**config.mk**
```make
export PLATFORM = asap7
export DESIGN_NAME = mbm_log_converter
export DESIGN_NICKNAME = d
export VERILOG_FILES = /design/src/rtl/mbm_log_converter.sv
export SDC_FILE = /design/constraint.sdc
export NUM_CORES = 1
export LEC_CHECK = 0
export ABC_AREA = 1
export BUFFER_PORTS_ARGS = -buffer_cell BUFx3_ASAP7_75t_R
export CORE_MARGIN = 1
export CORE_UTILIZATION = 60
export CORNER = WC
export DETAILED_ROUTE_END_ITERATION = 16
export PLACE_DENSITY_LB_ADDON = 0.15
export REMOVE_ABC_BUFFERS = 1
export SLEW_MARGIN = 20
export SYNTH_ARGS = -nofsm -noshare
export SYNTH_HDL_FRONTEND = slang
export SYNTH_SLANG_ARGS = --single-unit
```
**constraint.sdc**
```tcl
# times in ps, capacitances in fF
create_clock -name clk -period 1000 [get_ports clk]
set_input_delay 100 -clock clk [delete_from_list [all_inputs] [get_ports clk]]
set_output_delay 100 -clock clk [all_outputs]
set_load 5 [all_outputs]
```
**src/rtl/mbm_log_converter.sv**
```systemverilog
// Log-conversion front end of the Mitchell-based multiplier.
// Captures an operand pair, left-normalises each operand in parallel until its
// leading one reaches the MSB, then emits the summed characteristic and the
// mantissa 1 + x1 + x2 for the antilog barrel shifter.
module mbm_log_converter #(
  parameter int N = 8,
  parameter int L = 3
) (
  input  logic         clk,
  input  logic         rst,
  input  logic         in_valid,
  output logic         in_ready,
  input  logic [N-1:0] B1,
  input  logic [N-1:0] B2,
  output logic         out_valid,
  input  logic         out_ready,
  output logic [N-1:0] B1_q,
  output logic [N-1:0] B2_q,
  output logic [L-1:0] char_1,
  output logic [L-1:0] char_2,
  output logic         zero_1,
  output logic         zero_2,
  output logic [L:0]   char,
  output logic [N:0]   mantissa
);

  // Every characteristic starts at the MSB position and counts down per shift.
  localparam logic [L-1:0] K_INIT = L'(N - 1);
  localparam logic [L-1:0] K_ONE  = L'(1);
  // Implicit leading one of the mantissa, aligned with the fraction fields.
  localparam logic [N:0]   MANT_ONE = {2'b01, {(N-1){1'b0}}};

  typedef enum logic [1:0] {
    IDLE  = 2'd0,
    SHIFT = 2'd1,
    DONE  = 2'd2
  } state_t;

  state_t state;
  state_t state_next;

  logic [N-1:0] sr1;
  logic [N-1:0] sr2;
  logic [L-1:0] k1;
  logic [L-1:0] k2;

  logic         settled_1;
  logic         settled_2;
  logic         both_settled;
  logic [N-2:0] frac_1;
  logic [N-2:0] frac_2;
  logic [L-1:0] char_1_calc;
  logic [L-1:0] char_2_calc;
  logic [L:0]   char_calc;
  logic [N:0]   mantissa_calc;

  // Handshake flags follow directly from the registered state.
  assign in_ready  = (state == IDLE);
  assign out_valid = (state == DONE);

  // Settle detection and the result values that get latched at the settle edge.
  // A zero operand never finds a leading one, so it contributes nothing.
  always_comb begin
    settled_1     = sr1[N-1] | (sr1 == '0);
    settled_2     = sr2[N-1] | (sr2 == '0);
    both_settled  = settled_1 & settled_2;
    frac_1        = zero_1 ? '0 : sr1[N-2:0];
    frac_2        = zero_2 ? '0 : sr2[N-2:0];
    char_1_calc   = zero_1 ? '0 : k1;
    char_2_calc   = zero_2 ? '0 : k2;
    char_calc     = {1'b0, char_1_calc} + {1'b0, char_2_calc};
    mantissa_calc = MANT_ONE + {2'b00, frac_1} + {2'b00, frac_2};
  end

  // State register; reset aborts any pair in flight.
  always_ff @(posedge clk or posedge rst) begin
    if (rst) begin
      state <= IDLE;
    end else begin
      state <= state_next;
    end
  end

  // Next-state logic: one pair in flight, accept only from IDLE.
  always_comb begin
    state_next = state;
    case (state)
      IDLE:    if (in_valid)     state_next = SHIFT;
      SHIFT:   if (both_settled) state_next = DONE;
      DONE:    if (out_ready)    state_next = IDLE;
      default:                   state_next = IDLE;
    endcase
  end

  // Datapath: capture on accept, normalise while shifting, latch results on settle.
  // Outputs are only written at the settle edge so they hold through DONE and
  // keep their last values after the handshake.
  always_ff @(posedge clk or posedge rst) begin
    if (rst) begin
      sr1      <= '0;
      sr2      <= '0;
      k1       <= '0;
      k2       <= '0;
      B1_q     <= '0;
      B2_q     <= '0;
      zero_1   <= 1'b0;
      zero_2   <= 1'b0;
      char_1   <= '0;
      char_2   <= '0;
      char     <= '0;
      mantissa <= '0;
    end else begin
      case (state)
        IDLE: begin
          if (in_valid) begin
            sr1    <= B1;
            sr2    <= B2;
            k1     <= K_INIT;
            k2     <= K_INIT;
            B1_q   <= B1;
            B2_q   <= B2;
            zero_1 <= (B1 == '0);
            zero_2 <= (B2 == '0);
          end
        end
        SHIFT: begin
          if (both_settled) begin
            char_1   <= char_1_calc;
            char_2   <= char_2_calc;
            char     <= char_calc;
            mantissa <= mantissa_calc;
          end else begin
            if (!settled_1) begin
              sr1 <= sr1 << 1;
              k1  <= k1 - K_ONE;
            end
            if (!settled_2) begin
              sr2 <= sr2 << 1;
              k2  <= k2 - K_ONE;
            end
          end
        end
        default: begin
        end
      endcase
    end
  end

endmodule

```
**asap7_excerpts/config.mk**
```make
# From asap7/config.mk (excerpt)
# A value set with ?= is a default, which the design's own settings replace.
export DONT_USE_CELLS          = *x1p*_ASAP7* *xp*_ASAP7*
export DONT_USE_CELLS          += SDF* ICG*
export PLACE_DENSITY ?= 0.60
export MIN_ROUTING_LAYER       ?= M2
export MIN_CLK_ROUTING_LAYER   ?= M4
export MAX_ROUTING_LAYER       ?= M7
```
**asap7_excerpts/tech.lef**
```lef
# From asap7/lef/asap7_tech_1x_201209.lef (excerpt)
LAYER M1
  TYPE ROUTING ;
  DIRECTION VERTICAL ;
  PITCH 0.036 ;
  WIDTH 0.018 ;
END M1
LAYER M2
  TYPE ROUTING ;
  DIRECTION HORIZONTAL ;
  WIDTH 0.018 ;
  PITCH 0.045 0.036 ;
END M2
LAYER M3
  TYPE ROUTING ;
  DIRECTION VERTICAL ;
  PITCH 0.036 ;
  WIDTH 0.018 ;
END M3
LAYER M4
  TYPE ROUTING ;
  DIRECTION HORIZONTAL ;
  PITCH 0.048 ;
  WIDTH 0.024 ;
END M4
LAYER M5
  TYPE ROUTING ;
  DIRECTION VERTICAL ;
  PITCH 0.048 ;
  WIDTH 0.024 ;
END M5
LAYER M6
  TYPE ROUTING ;
  DIRECTION HORIZONTAL ;
  PITCH 0.064 ;
  WIDTH 0.032 ;
END M6
LAYER M7
  TYPE ROUTING ;
  DIRECTION VERTICAL ;
  PITCH 0.064 ;
  WIDTH 0.032 ;
  TYPE ROUTING ;
  DIRECTION VERTICAL ;
END M7
# From asap7/lef/asap7sc7p5t_28_R_1x_220121a.lef (excerpt)
SITE asap7sc7p5t
  CLASS CORE ;
  SIZE 0.054 BY 0.270 ;
END asap7sc7p5t
```
**asap7_excerpts/setRC.tcl**
```tcl
# From asap7/setRC.tcl (excerpt)
# kohm/um and fF/um, for estimates until the routed wires are extracted.
set_layer_rc -layer M2 -resistance 4.62311E-02 -capacitance 1.84542E-01
set_layer_rc -layer M3 -resistance 3.63251E-02 -capacitance 1.53955E-01
set_layer_rc -layer M4 -resistance 2.03083E-02 -capacitance 1.89434E-01
set_layer_rc -layer M5 -resistance 1.93005E-02 -capacitance 1.71593E-01
set_layer_rc -layer M6 -resistance 1.18619E-02 -capacitance 1.76146E-01
set_layer_rc -layer M7 -resistance 1.25311E-02 -capacitance 1.47030E-01
set_wire_rc -signal -resistance 3.23151E-02 -capacitance 1.73323E-01
set_wire_rc -clock -resistance 5.13971E-02 -capacitance 1.44549E-01
```
**asap7_excerpts/cells.lib**
```liberty
/* Parts of the Liberty data used for synthesis and timing (excerpt, values as in the source). It
   holds, for a selection of cell families, the type with the most instances after synthesis of the
   first run. Some cells of the worst setup path after layout of the first run are included. Delay
   tables are given for some arcs of that path, cut to the rows and columns near its slews and
   loads. Further tables are examples, with their first few index points only. All files have the
   units and conditions of the first. Everything else is left out. */
/* asap7/lib/NLDM/asap7sc7p5t_AO_RVT_SS_nldm_211120.lib.gz */
library (asap7sc7p5t_AO_RVT_SS_nldm_211120) {
  delay_model : table_lookup;
  capacitive_load_unit (1,ff);
  leakage_power_unit : "1pW";
  time_unit : "1ps";
  voltage_unit : "1V";
  input_threshold_pct_fall : 50;
  input_threshold_pct_rise : 50;
  nom_temperature : 100;
  nom_voltage : 0.63;
  output_threshold_pct_fall : 50;
  output_threshold_pct_rise : 50;
  slew_lower_threshold_pct_fall : 10;
  slew_lower_threshold_pct_rise : 10;
  slew_upper_threshold_pct_fall : 90;
  slew_upper_threshold_pct_rise : 90;
  operating_conditions (PVT_0P63V_100C) {
    process : 1;
    temperature : 100;
    voltage : 0.63;
  }
  lu_table_template (delay_template_7x7_x1) {
    variable_1 : input_net_transition;
    variable_2 : total_output_net_capacitance;
  }
  cell (AO21x1_ASAP7_75t_R) {
    area : 0.08748;
    leakage_power () {
      value : 1595.57;
    }
    pin (Y) {
      direction : output;
      function : "(A1 * A2) + (B)";
      timing () {
        related_pin : "A1";
        timing_sense : positive_unate;
        timing_type : combinational;
        cell_fall (delay_template_7x7_x1) {
          index_1 ("40, 80");
          index_2 ("0.72, 1.44");
          values ( \
            "39.9389, 44.5827", \
            "48.8057, 53.6596" \
          );
        }
      }
    }
    pin (A1) {
      direction : input;
      capacitance : 0.514506;
      rise_capacitance : 0.514506;
      fall_capacitance : 0.50706;
    }
    pin (A2) {
      direction : input;
      capacitance : 0.528252;
      rise_capacitance : 0.528014;
      fall_capacitance : 0.528252;
    }
    pin (B) {
      direction : input;
      capacitance : 0.529141;
      rise_capacitance : 0.525341;
      fall_capacitance : 0.529141;
    }
  }
}
/* asap7/lib/NLDM/asap7sc7p5t_INVBUF_RVT_SS_nldm_220122.lib.gz */
library (asap7sc7p5t_INVBUF_RVT_SS_nldm_211120) {
  lu_table_template (delay_template_7x7_x1) {
    variable_1 : input_net_transition;
    variable_2 : total_output_net_capacitance;
  }
  cell (BUFx2_ASAP7_75t_R) {
    area : 0.0729;
    pin (Y) {
      direction : output;
      function : "A";
      timing () {
        related_pin : "A";
        timing_sense : positive_unate;
        timing_type : combinational;
        cell_rise (delay_template_7x7_x1) {
          index_1 ("80, 160, 320");
          index_2 ("5.76, 11.52, 23.04, 46.08");
          values ( \
            "62.1418, 80.8792, 117.768, 191.583", \
            "76.5867, 95.437, 132.318, 205.994", \
            "96.8407, 115.442, 152.355, 226.391" \
          );
        }
      }
    }
    pin (A) {
      direction : input;
      capacitance : 0.5065;
      rise_capacitance : 0.5065;
      fall_capacitance : 0.506375;
    }
  }
  cell (INVx1_ASAP7_75t_R) {
    area : 0.04374;
    leakage_power () {
      value : 707.158;
    }
    pin (Y) {
      direction : output;
      function : "!A";
      timing () {
        related_pin : "A";
        timing_sense : negative_unate;
        timing_type : combinational;
        cell_rise (delay_template_7x7_x1) {
          index_1 ("5, 10, 20");
          index_2 ("0.72, 1.44");
          values ( \
            "9.93603, 14.6233", \
            "11.7055, 16.4251", \
            "15.21, 20.0288" \
          );
        }
      }
    }
    pin (A) {
      direction : input;
      capacitance : 0.578766;
      rise_capacitance : 0.578766;
      fall_capacitance : 0.578112;
    }
  }
}
/* asap7/lib/NLDM/asap7sc7p5t_SEQ_RVT_SS_nldm_220123.lib */
library (asap7sc7p5t_SEQ_RVT_SS_nldm_220123) {
  lu_table_template (delay_template_7x7) {
    variable_1 : input_net_transition;
    variable_2 : total_output_net_capacitance;
  }
  power_lut_template (passive_power_template_7x1) {
    variable_1 : input_transition_time;
  }
  cell (DFFASRHQNx1_ASAP7_75t_R) {
    area : 0.37908;
    leakage_power () {
      value : 4004.39;
    }
    pin (QN) {
      direction : output;
      function : "IQN";
      timing () {
        related_pin : "CLK";
        timing_sense : non_unate;
        timing_type : rising_edge;
        cell_rise (delay_template_7x7) {
          index_1 ("20, 40, 80");
          index_2 ("2.88, 5.76");
          values ( \
            "102.605, 124.919", \
            "109.524, 131.846", \
            "120.426, 142.748" \
          );
        }
      }
    }
    pin (CLK) {
      direction : input;
      capacitance : 0.433982;
      rise_capacitance : 0.433982;
      fall_capacitance : 0.433396;
      internal_power () {
        when : "(!D * !RESETN * !SETN * !QN)";
        rise_power (passive_power_template_7x1) {
          index_1 ("5, 10");
          values ( \
            "0.212268, 0.210696" \
          );
        }
      }
    }
    pin (D) {
      direction : input;
      capacitance : 0.527811;
      rise_capacitance : 0.527811;
      fall_capacitance : 0.521693;
    }
    pin (RESETN) {
      direction : input;
      capacitance : 0.704025;
      rise_capacitance : 0.704025;
      fall_capacitance : 0.701066;
    }
    pin (SETN) {
      direction : input;
      capacitance : 1.02641;
      rise_capacitance : 1.02641;
      fall_capacitance : 1.0259;
    }
    ff (IQN,IQNN) {
      clear : "!SETN";
      clocked_on : "CLK";
      next_state : "!D";
      preset : "!RESETN";
    }
  }
}
/* asap7/lib/NLDM/asap7sc7p5t_SIMPLE_RVT_SS_nldm_211120.lib.gz */
library (asap7sc7p5t_SIMPLE_RVT_SS_nldm_211120) {
  lu_table_template (delay_template_7x7_x1) {
    variable_1 : input_net_transition;
    variable_2 : total_output_net_capacitance;
  }
  power_lut_template (power_template_7x7_x1) {
    variable_1 : input_transition_time;
    variable_2 : total_output_net_capacitance;
  }
  cell (AND3x1_ASAP7_75t_R) {
    area : 0.08748;
    pin (Y) {
      direction : output;
      function : "(A * B * C)";
      timing () {
        related_pin : "A";
        timing_sense : positive_unate;
        timing_type : combinational;
        cell_rise (delay_template_7x7_x1) {
          index_1 ("40, 80");
          index_2 ("5.76, 11.52, 23.04");
          values ( \
            "77.2968, 114.34, 188.013", \
            "86.8712, 123.962, 197.656" \
          );
        }
      }
    }
    pin (A) {
      direction : input;
      capacitance : 0.548668;
      rise_capacitance : 0.547046;
      fall_capacitance : 0.548668;
    }
    pin (B) {
      direction : input;
      capacitance : 0.511133;
      rise_capacitance : 0.511133;
      fall_capacitance : 0.501984;
    }
    pin (C) {
      direction : input;
      capacitance : 0.510343;
      rise_capacitance : 0.510343;
      fall_capacitance : 0.499426;
    }
  }
  cell (NAND2x1_ASAP7_75t_R) {
    area : 0.08748;
    leakage_power () {
      value : 1019.9;
    }
    pin (Y) {
      direction : output;
      function : "(!A) + (!B)";
    }
    pin (A) {
      direction : input;
      capacitance : 0.924899;
      rise_capacitance : 0.924899;
      fall_capacitance : 0.89242;
    }
    pin (B) {
      direction : input;
      capacitance : 0.924444;
      rise_capacitance : 0.924352;
      fall_capacitance : 0.924444;
    }
  }
  cell (NOR2x1_ASAP7_75t_R) {
    area : 0.08748;
    leakage_power () {
      value : 1352.53;
    }
    pin (Y) {
      direction : output;
      function : "(!A * !B)";
      internal_power () {
        related_pin : "B";
        rise_power (power_template_7x7_x1) {
          index_1 ("5, 10");
          index_2 ("0.72, 1.44");
          values ( \
            "0.179063, 0.181669", \
            "0.174262, 0.177388" \
          );
        }
      }
    }
    pin (A) {
      direction : input;
      capacitance : 0.940205;
      rise_capacitance : 0.913092;
      fall_capacitance : 0.940205;
    }
    pin (B) {
      direction : input;
      capacitance : 0.955654;
      rise_capacitance : 0.955654;
      fall_capacitance : 0.953931;
    }
  }
}
```
# Use of the excerpt's cells after synthesis of the first run

Instances and area:

| library cell     | number | area (um^2) |
|---|---|---|
| INVx1            | 79     | 3.455 |
| NOR2x1           | 77     | 6.736 |
| DFFASRHQNx1      | 61     | 23.124 |
| AO21x1           | 57     | 4.986 |
| NAND2x1          | 27     | 2.362 |
| AND3x1           | 11     | 0.962 |
| BUFx2            | 8      | 0.583 |
| other types (25) | 91     | 11.504 |
| all cells        | 411    | 53.713 |

# Cell delays on the worst setup path of the routed design of the first run

With extracted wires. A load is pins plus wire; the timer also models wire resistance, so a delay can differ from the table's value at that load.

Path kind: reg-to-reg
Clock arrival at the launching flip-flop: 94.2 ps

Arc by arc:

| library cell | arc       | edge in and out | input wire delay (ps) | input slew (ps) | load (fF) | cell delay (ps) | arrival at the output (ps) |
|---|---|---|---|---|---|---|---|
| DFFASRHQNx1  | CLK -> QN | rise -> rise    | 0.0                   | 49.2            | 3.48      | 116.6           | 210.9 |
| AND3x1       | A -> Y    | rise -> rise    | 0.1                   | 71.5            | 7.25      | 94.2            | 305.2 |
| BUFx2        | A -> Y    | rise -> rise    | 0.2                   | 114.7           | 17.00     | 102.3           | 407.8 |
| AO21x1       | B -> Y    | rise -> rise    | 0.3                   | 134.8           | 14.46     | 133.9           | 542.0 |
| INVx1        | A -> Y    | rise -> fall    | 2.7                   | 222.8           | 1.36      | 48.6            | 593.3 |
| AO21x1       | A1 -> Y   | fall -> fall    | 0.1                   | 57.0            | 0.65      | 43.2            | 636.7 |
| INVx1        | A -> Y    | fall -> rise    | 0.0                   | 15.6            | 0.61      | 12.9            | 649.6 |

Data arrival time: 649.7 ps
Data required time: 1,066.3 ps
Slack: 416.6 ps

==> results.cfg, run 1 <==
[floorplanning]
die_area_um2 = 131.4
die_width_um = 11.46
fp-row-count = 34
start_util_pct = 62.27
die_y_um = 11.46
ios = 59
core_area_um2 = 86.26

[setup_path]
path_delay_family = compound AO/OA/AOI/OAI gates
max_stage_delay_ps = 134
start_kind = register
reg2reg_depth = 6
critPathCaptureType = register
critPathRequiredTime_ps = 1066
worstPathArrival_ps = 650
path_buf_inv = 3
path_depth = 6
cpMaxStageDelayCell = AO21x1
worstSetupPathType = register to register
crit_chain = AND3x1 -> BUFx2 -> AO21x1 -> INVx1 -> AO21x1 -> INVx1
path_max_fanout = 20

[min_path]
hp-class = primary input to async pin

[cells_and_area]
fin_nets = 549
post-route-util_pct = 73.50
final_common_cell = INVx1
n_antenna_cell = 0
syn_to_final_growth_pct = 18.02
fin_area_um2 = 63.39
stdcell_count = 599
layout_common_cells = INVx1 (78), NOR2x1 (77), DFFASRHQNx1 (61), TIEHIx1 (61), BUFx3 (58)
drive_gt1_share_pct = 21.28

[clock_network]
cts_setup_buffers = 0
clkTransAtPathRegs_ps = 49
numCtsBuffers = 9
cts_root_buf = BUFx2
cts_tree = done
cts_buffer_depth = 2
ctsHoldBuffers = 0
cts_resized = 0
htree_levels = 3
clkSinkCount = 61
clk_latency_ps = 94

[grt]
grt_max_degree = 34
grtUsageTotal_pct = 9.105
overflow = 0
grt_pass1_wl_um = 1567
grt_pass1_vias = 3441

[place]
globalplace.congestion = 0.5592
placed_area_um2 = 61.76
pre_cts_ws_ps = 419.2
hpwl_um = 729.1
io_buffers = 58
dp_cells = 583

[drt]
vias_per_cell = 6.023
drtPass1Iterations = 4
ant_nets = 0
drtIter0Drc = 92
vias = 3608
topRoutingLayerUsed = M5
drc = 0
wl_m3_um = 455
drt-m2-wl_um = 355
wl_um = 942
wire_per_inst_um = 1.573
wl_m4_um = 99

[power_and_ir_drop]
vdd_drop_max_v = 0.002010
pwr_density_cell_mw_per_mm2 = 6270
leakage_nw = 570.0
finalPower_uw = 397.4

[timing]
tns_ps = 0
max_freq_mhz = 1714
layout_min_cycle_time_ps = 583.4
rsz0062_at_grt = no
max_slew_margin_pct = 27.98
finalCritPeriodShare_pct = 58.34
worst_slew_pin_slew_ps = 230.5
setup_viol = 0
finalHoldViolations = 0
whs_ps = 24.57
finalClockSkew_ps = 9.205
drv_slew = 0
setup_ws_ps = 416.6

[synthesis]
synth.largest_area_cell = DFFASRHQNx1
synth.distinct_cells = 32
yosysSeqAreaShare_pct = 43.05
synth-seq-cells = 61
avgSynthCellArea_um2 = 0.1307
yosysWarnings = 1
netlist.area_leader.share_pct = 43.05
synth.area.top_cells = DFFASRHQNx1 (43%), NOR2x1 (13%), AO21x1 (9.3%)
netlist_area_um2 = 53.71
synthCells = 411

[run_status]
status = finished, final reports clean

[job]
cap_violations = 0
-- synth_stat cells (all sizes together) --
library cell	n
INV	86
NOR2	78
DFFASRHQN	61
AO21	60
NAND2	32
OAI21	18
BUF	16
AOI21	12
AND3	11
XOR2	7
AND2	4
AND4	4
FA	3
OA21	3
XNOR2	3
AO32	2
AOI22	2
NAND3	2
NOR3	2
OAI22	2
OR2	2
TIEHI	1
-- worst reg2reg max path: stages (launching register included) --
cell and delay (ps):
DFFASRHQNx1 117, AND3x1 94, BUFx2 103, AO21x1 134
INVx1 51, AO21x1 43, INVx1 13
-- path summary, 6_finish.rpt --
check	start	endpoint	slack [ps]
max	state[0]	k1[2]	417
min	rst	mantissa[6]	25
max reg2reg	state[0]	k1[2]	417
min reg2reg	B2_q[3]	B2_q[3]	83
max in group asynchronous	rst	k2[2]	787
min in group clk	B1[1]	B1_q[1]	27
-- cell families (layout without fill, tap and decap cells) --
family,count (synthesis),in the layout,synth area share [%]
flops,61,61,43.05
buf+inv,102,162,10.75
xor+xnor,10,10,2.986
simple gates,135,135,23.53
other cells,1,61,0.08143
fa+ha+maj,3,3,1.140
compound gates,99,99,18.46
-- registers in the layout, indices dropped and copies added (netlist names) --
name,cells
B2_q,8
state,2
k1,3
char,4
char_1,3
sr2,8
B1_q,8
char_2,3
zero_2,1
sr1,8
mantissa,9
zero_1,1
k2,3
-- final cells by class --
cell class / count / area (µm²)
inverter: 86 / 3.995
sequential: 61 / 23.12
tie: 61 / 2.668
tap: 68 / 1.983
timing repair buffer: 60 / 5.220
clock buffer: 14 / 1.487
fill: 473 / 22.86
clock inverter: 2 / 0.1458
multi-input combinational: 247 / 24.77
-- metal layers --
layer | vias up | track usage (%)
M4 | 37 | 3.096
M1 | 1425 | -
M5 | 0 | 3.358
M6 | 0 | 0
M3 | 213 | 17.87
M7 | - | 0
M2 | 1933 | 20.54
-- report_power, final --
part,internal (mW),leakage [nW],switching (mW)
clock,0.0202,26.6,0.0199
sequential,0.0950,145,0.0224
combinational,0.0997,398,0.140
total,0.215,570,0.182
(Power assumes the default switching activity.)
==> run 2: changes to the inputs <==
--- a/config.mk
+++ b/config.mk
@@ -8,7 +8,7 @@
 export ABC_AREA = 1
 export BUFFER_PORTS_ARGS = -buffer_cell BUFx3_ASAP7_75t_R
 export CORE_MARGIN = 1
-export CORE_UTILIZATION = 60
+export CORE_UTILIZATION = 58
 export CORNER = WC
 export DETAILED_ROUTE_END_ITERATION = 16
 export PLACE_DENSITY_LB_ADDON = 0.15
==> constraint.sdc (replaced) <==
# times in ps, capacitances in fF
create_clock -name clk -period 609 [get_ports clk]
set_input_delay 60.9 -clock clk [delete_from_list [all_inputs] [get_ports clk]]
set_output_delay 60.9 -clock clk [all_outputs]
set_load 5 [all_outputs]
==> run 2 against run 1 <==
Effect of this change:
- clock power rose by 60%
- clock skew is 0.39 ps higher
- via count increased by 1.2%
- clock-buffer cell count down 2
- final cell count increased by 3.3%
- die area grew 2.8%
- sequential share of layout area decreased by 0.76 points
- global-route usage is 0.069 points higher
- worst hold slack worse by 16 ps
==> results.cfg, run 2 (same netlist as run 1, synthesis figures left out) <==
[drt]
ant_nets = 0
wl_um = 947
drtIter0Drc = 137
drc = 0
wire_per_inst_um = 1.530
drtPass1Iterations = 3
vias_per_cell = 5.900
vias = 3652

[clock_network]
cts_resized = 0
cts_tree = done
numCtsBuffers = 9
clkSinkCount = 61
htree_levels = 3
cts_buffer_depth = 2
cts_root_buf = BUFx2
clk_latency_ps = 97
cts_setup_buffers = 0
clkTransAtPathRegs_ps = 54

[floorplanning]
fp-row-count = 35
core_area_um2 = 90.32
die_y_um = 11.62
start_util_pct = 59.47
die_area_um2 = 135.1
ios = 59
die_width_um = 11.62

[timing]
worst_slew_pin_slew_ps = 204.9
whs_ps = 8.713
drv_slew = 0
rsz0062_at_grt = no
max_freq_mhz = 2040
finalHoldViolations = 0
setup_viol = 0
layout_min_cycle_time_ps = 490.3
finalCritPeriodShare_pct = 80.50
max_slew_margin_pct = 35.98
finalClockSkew_ps = 9.600
setup_ws_ps = 118.7
tns_ps = 0

[setup_path]
start_kind = register
r2r_end = mantissa[4]
reg2reg_slack_ps = 119
path_max_fanout = 9
worstSetupPathType = register to register
critPathCaptureType = register
cp-endpoint = mantissa[4]
critPathRequiredTime_ps = 674
timing.rr.start = zero_1
worstPathArrival_ps = 555
crit_path_start = zero_1
reg2reg_depth = 8

[place]
globalplace.congestion = 0.5585
pre_cts_ws_ps = 124.5
dp_cells = 588
io_buffers = 58
placed_area_um2 = 62.08
hpwl_um = 722.2

[cells_and_area]
fin_nets = 567
stdcell_count = 619
syn_to_final_growth_pct = 20.52
layout_common_cells = INVx1 (78), NOR2x1 (77), DFFASRHQNx1 (61), TIEHIx1 (61), BUFx3 (58)
largest_reg_flops = 9
drive_gt1_share_pct = 23.86
final_common_cell = INVx1
n_fill_cell = 508
n_antenna_cell = 0
fin_area_um2 = 64.74
regMostFlops = mantissa

[power_and_ir_drop]
leakage_nw = 588.0
pwr_density_cell_mw_per_mm2 = 10070
vdd_drop_max_v = 0.002951

[grt]
grt_max_degree = 45
grt_pass1_vias = 3514
grtUsageTotal_pct = 9.174
overflow = 0
grt_pass1_wl_um = 1617

[min_path]
hp-class = primary input to register
min-delay-start = B1[6]

[job]
cap_violations = 0

[run_status]
status = finished, final reports clean
## run 2: changes by cell type in the layout (fill, tap and decap cells not counted), sizes merged
| cell | delta |
|---|---|
| BUF | +16 |
| INV | +2 |
## run 2: worst min-delay path by stage
stage                     cells past startpoint         to
after detailed placement                      1    B2_q[3]
after floorplan                               2     sr2[0]
final                                         3    B1_q[6]
after global placement                        1    B1_q[2]
after CTS                                     2  char_2[2]
after global routing                          3    B1_q[6]
## run 2: layout make-up
type | instances | area, µm² | share of cell area (%)
tie cells | 61 | 2.668 | 4.122
well taps | 70 | 2.041 | 3.153
flip-flops and latches | 61 | 23.12 | 35.72
inverters | 86 | 3.995 | 6.171
clock inverters | 4 | 0.3499 | 0.5405
multi-input cells | 247 | 24.77 | 38.27
repair buffers | 78 | 6.576 | 10.16
clock buffers | 12 | 1.210 | 1.869
## run 2: critical path, cell delays in order (launching register included)
cell,delay (ps)
DFFASRHQNx1,157
INVx6,40
NOR2x1,41
NAND2x2,24
FAx1,54
OAI21x1,38
OA21x2,45
XOR2x2,42
OAI21x1,17
## run 2: what timing repair did
action                                 in CTS  in global routing
hold buffers                               14                  1
endpoints found under the hold margin      15                  2
setup endpoints to repair                   0                  0
## run 2: routing by layer
metal | track usage, % | vias to the layer above | wire length (µm)
M1 | - | 1461 | -
M2 | 20.68 | 1984 | 361
M3 | 18.24 | 179 | 466
M4 | 3.872 | 28 | 96
M5 | 2.296 | 0 | 22
M6 | 0 | 0 | 0
M7 | 0 | - | 0
## run 2: metrics by stage
step	total power, mW	util, %
floorplan	0.5136	-
global placement	0.5859	68.73
detailed placement	0.5906	68.73
CTS	0.6549	71.59
global route	0.6799	71.67
finish	0.6522	71.67
## run 2: power breakdown
group / switching [mW] / leakage, nW / internal (mW) / total (mW)
combinational: 0.230 / 418 / 0.165 / 0.396
clock: 0.0357 / 25.0 / 0.0283 / 0.0641
sequential: 0.0361 / 145 / 0.156 / 0.192
==> run 3: changes to the inputs <==
--- a/config.mk
+++ b/config.mk
@@ -8,7 +8,7 @@
 export ABC_AREA = 1
 export BUFFER_PORTS_ARGS = -buffer_cell BUFx3_ASAP7_75t_R
 export CORE_MARGIN = 1
-export CORE_UTILIZATION = 58
+export CORE_UTILIZATION = 53
 export CORNER = WC
 export DETAILED_ROUTE_END_ITERATION = 16
 export PLACE_DENSITY_LB_ADDON = 0.15
==> constraint.sdc (replaced) <==
# times in ps, capacitances in fF
create_clock -name clk -period 440 [get_ports clk]
set_input_delay 44 -clock clk [delete_from_list [all_inputs] [get_ports clk]]
set_output_delay 44 -clock clk [all_outputs]
set_load 5 [all_outputs]
==> run 3 against run 2 <==
Effect of this change:
- power is 43% higher
- sequential share of layout area down 2.0 points
- worst hold slack gained 0.23 ps
- routed wire length is 6.8% higher
- largest power group unchanged
==> results.cfg, run 3 (same netlist as run 1, synthesis figures left out) <==
[place]
globalplace.congestion = 0.5915
hpwl_um = 746.3
io_buffers = 58
placed_area_um2 = 63.23

[setup_path]
reg2reg_depth = 9
r2r_end = mantissa[4]
worstSetupPathType = register to register
critPathCaptureType = register
critPathRequiredTime_ps = 500
start_kind = register
timing.rr.start = zero_1
path_max_fanout = 6
reg2reg_slack_ps = 7
worstPathArrival_ps = 493

[cells_and_area]
n_antenna_cell = 0
drive_gt1_share_pct = 29.66
n_fill_cell = 538
fin_area_um2 = 68.56
layout_common_cells = INVx1 (78), NOR2x1 (74), BUFx3 (63)
largest_reg_flops = 9
syn_to_final_growth_pct = 27.63
final_common_cell = INVx1
regMostFlops = mantissa
fin_nets = 609

[timing]
max_slew_margin_pct = 43.62
tns_ps = 0
finalHoldViolations = 0
max_freq_mhz = 2310
setup_viol = 0
layout_min_cycle_time_ps = 432.9
finalCritPeriodShare_pct = 98.38
finalClockSkew_ps = 9.296
drv_slew = 0
worst_slew_pin_slew_ps = 180.4
rsz0062_at_grt = yes

[drt]
wl_m3_um = 502
drtPass1Iterations = 2
vias_per_cell = 5.971
wl_um = 1011
wl_m4_um = 98
drt-m2-wl_um = 380
vias = 3953
ant_nets = 0
wire_per_inst_um = 1.527
drtIter0Drc = 69
drc = 0

[clock_network]
numCtsBuffers = 9
clkTransAtPathRegs_ps = 49
htree_levels = 3
clk_latency_ps = 94
clkSinkCount = 61
cts_root_buf = BUFx2
cts_tree = done
cts_buffer_depth = 2

[power_and_ir_drop]
pwr_density_cell_mw_per_mm2 = 13640
finalPower_uw = 935.4
vdd_drop_max_v = 0.005065
leakage_nw = 665.9

[floorplanning]
die_y_um = 12.07
die_width_um = 12.07
fp-row-count = 36
start_util_pct = 55.32
core_area_um2 = 97.10
ios = 59
die_area_um2 = 145.6

[grt]
overflow = 0
grt_pass1_vias = 3632
grt_max_degree = 40
grtUsageTotal_pct = 8.818
grt_pass1_wl_um = 1699

[run_status]
status = finished, final reports clean

[min_path]
hp-class = primary input to async pin

[job]
cap_violations = 0
## run 3: layout make-up
type / count / area, µm² / share of cell area (%)
clock buffer: 13 / 1.414 / 2.063
clock inverter: 2 / 0.1604 / 0.2339
timing repair buffer: 120 / 10.12 / 14.76
sequential: 61 / 23.12 / 33.73
tap: 72 / 2.100 / 3.063
multi-input combinational: 247 / 24.95 / 36.39
inverter: 86 / 4.024 / 5.870
tie: 61 / 2.668 / 3.892
## run 3: worst max path at each step
stage | end | slack (ps) | startpoint
floorplan | k2[1] | -121 | state[0]
global placement | mantissa[4] | 10 | zero_2
detailed placement | mantissa[4] | 2 | zero_2
CTS | char[2] | 2 | zero_1
global route | char[2] | -10 | zero_1
finish | mantissa[4] | 7 | zero_1
## run 3: power breakdown
| part | internal [mW] | switching [mW] |
|---|---|---|
| sequential | 0.216 | 0.0476 |
| combinational | 0.251 | 0.330 |
| clock | 0.0445 | 0.0467 |
## run 3: timing repair
item	in CTS	in global routing
pin swaps	2	6
endpoints found under the setup margin	2	3
setup buffers	6	8
hold endpoints to repair	56	2
resized for setup	1	4
hold buffers	30	2
## run 3: worst max-delay path: stages, from the launching register on
cell and delay, ps:
DFFASRHQNx1 102, BUFx6f 41, BUFx2 35, NAND2x1 31, NOR2x1 36, INVx2 27
NAND2x2 22, OA21x2 44, XOR2x2 42, OAI21x1 18
## run 3: through the flow
stage	instances	hold WS (ps)	utilization [%]	worst slack [ps]
floorplan	455	51.59	-	-121.4
global placement	601	80.03	65.12	9.623
detailed placement	601	80.43	65.12	1.699
CTS	652	0.7560	69.68	2.275
global route	662	4.660	70.60	-9.837
finish	662	8.941	70.60	7.107
## run 3: routing by layer
layer	track usage (%)	up-vias	share of wire [%]
M7	0	-	0
M6	0	0	0
M5	2.581	0	2.9
M4	2.797	36	9.7
M3	17.62	213	50
M2	20.26	2159	38
M1	-	1545	-
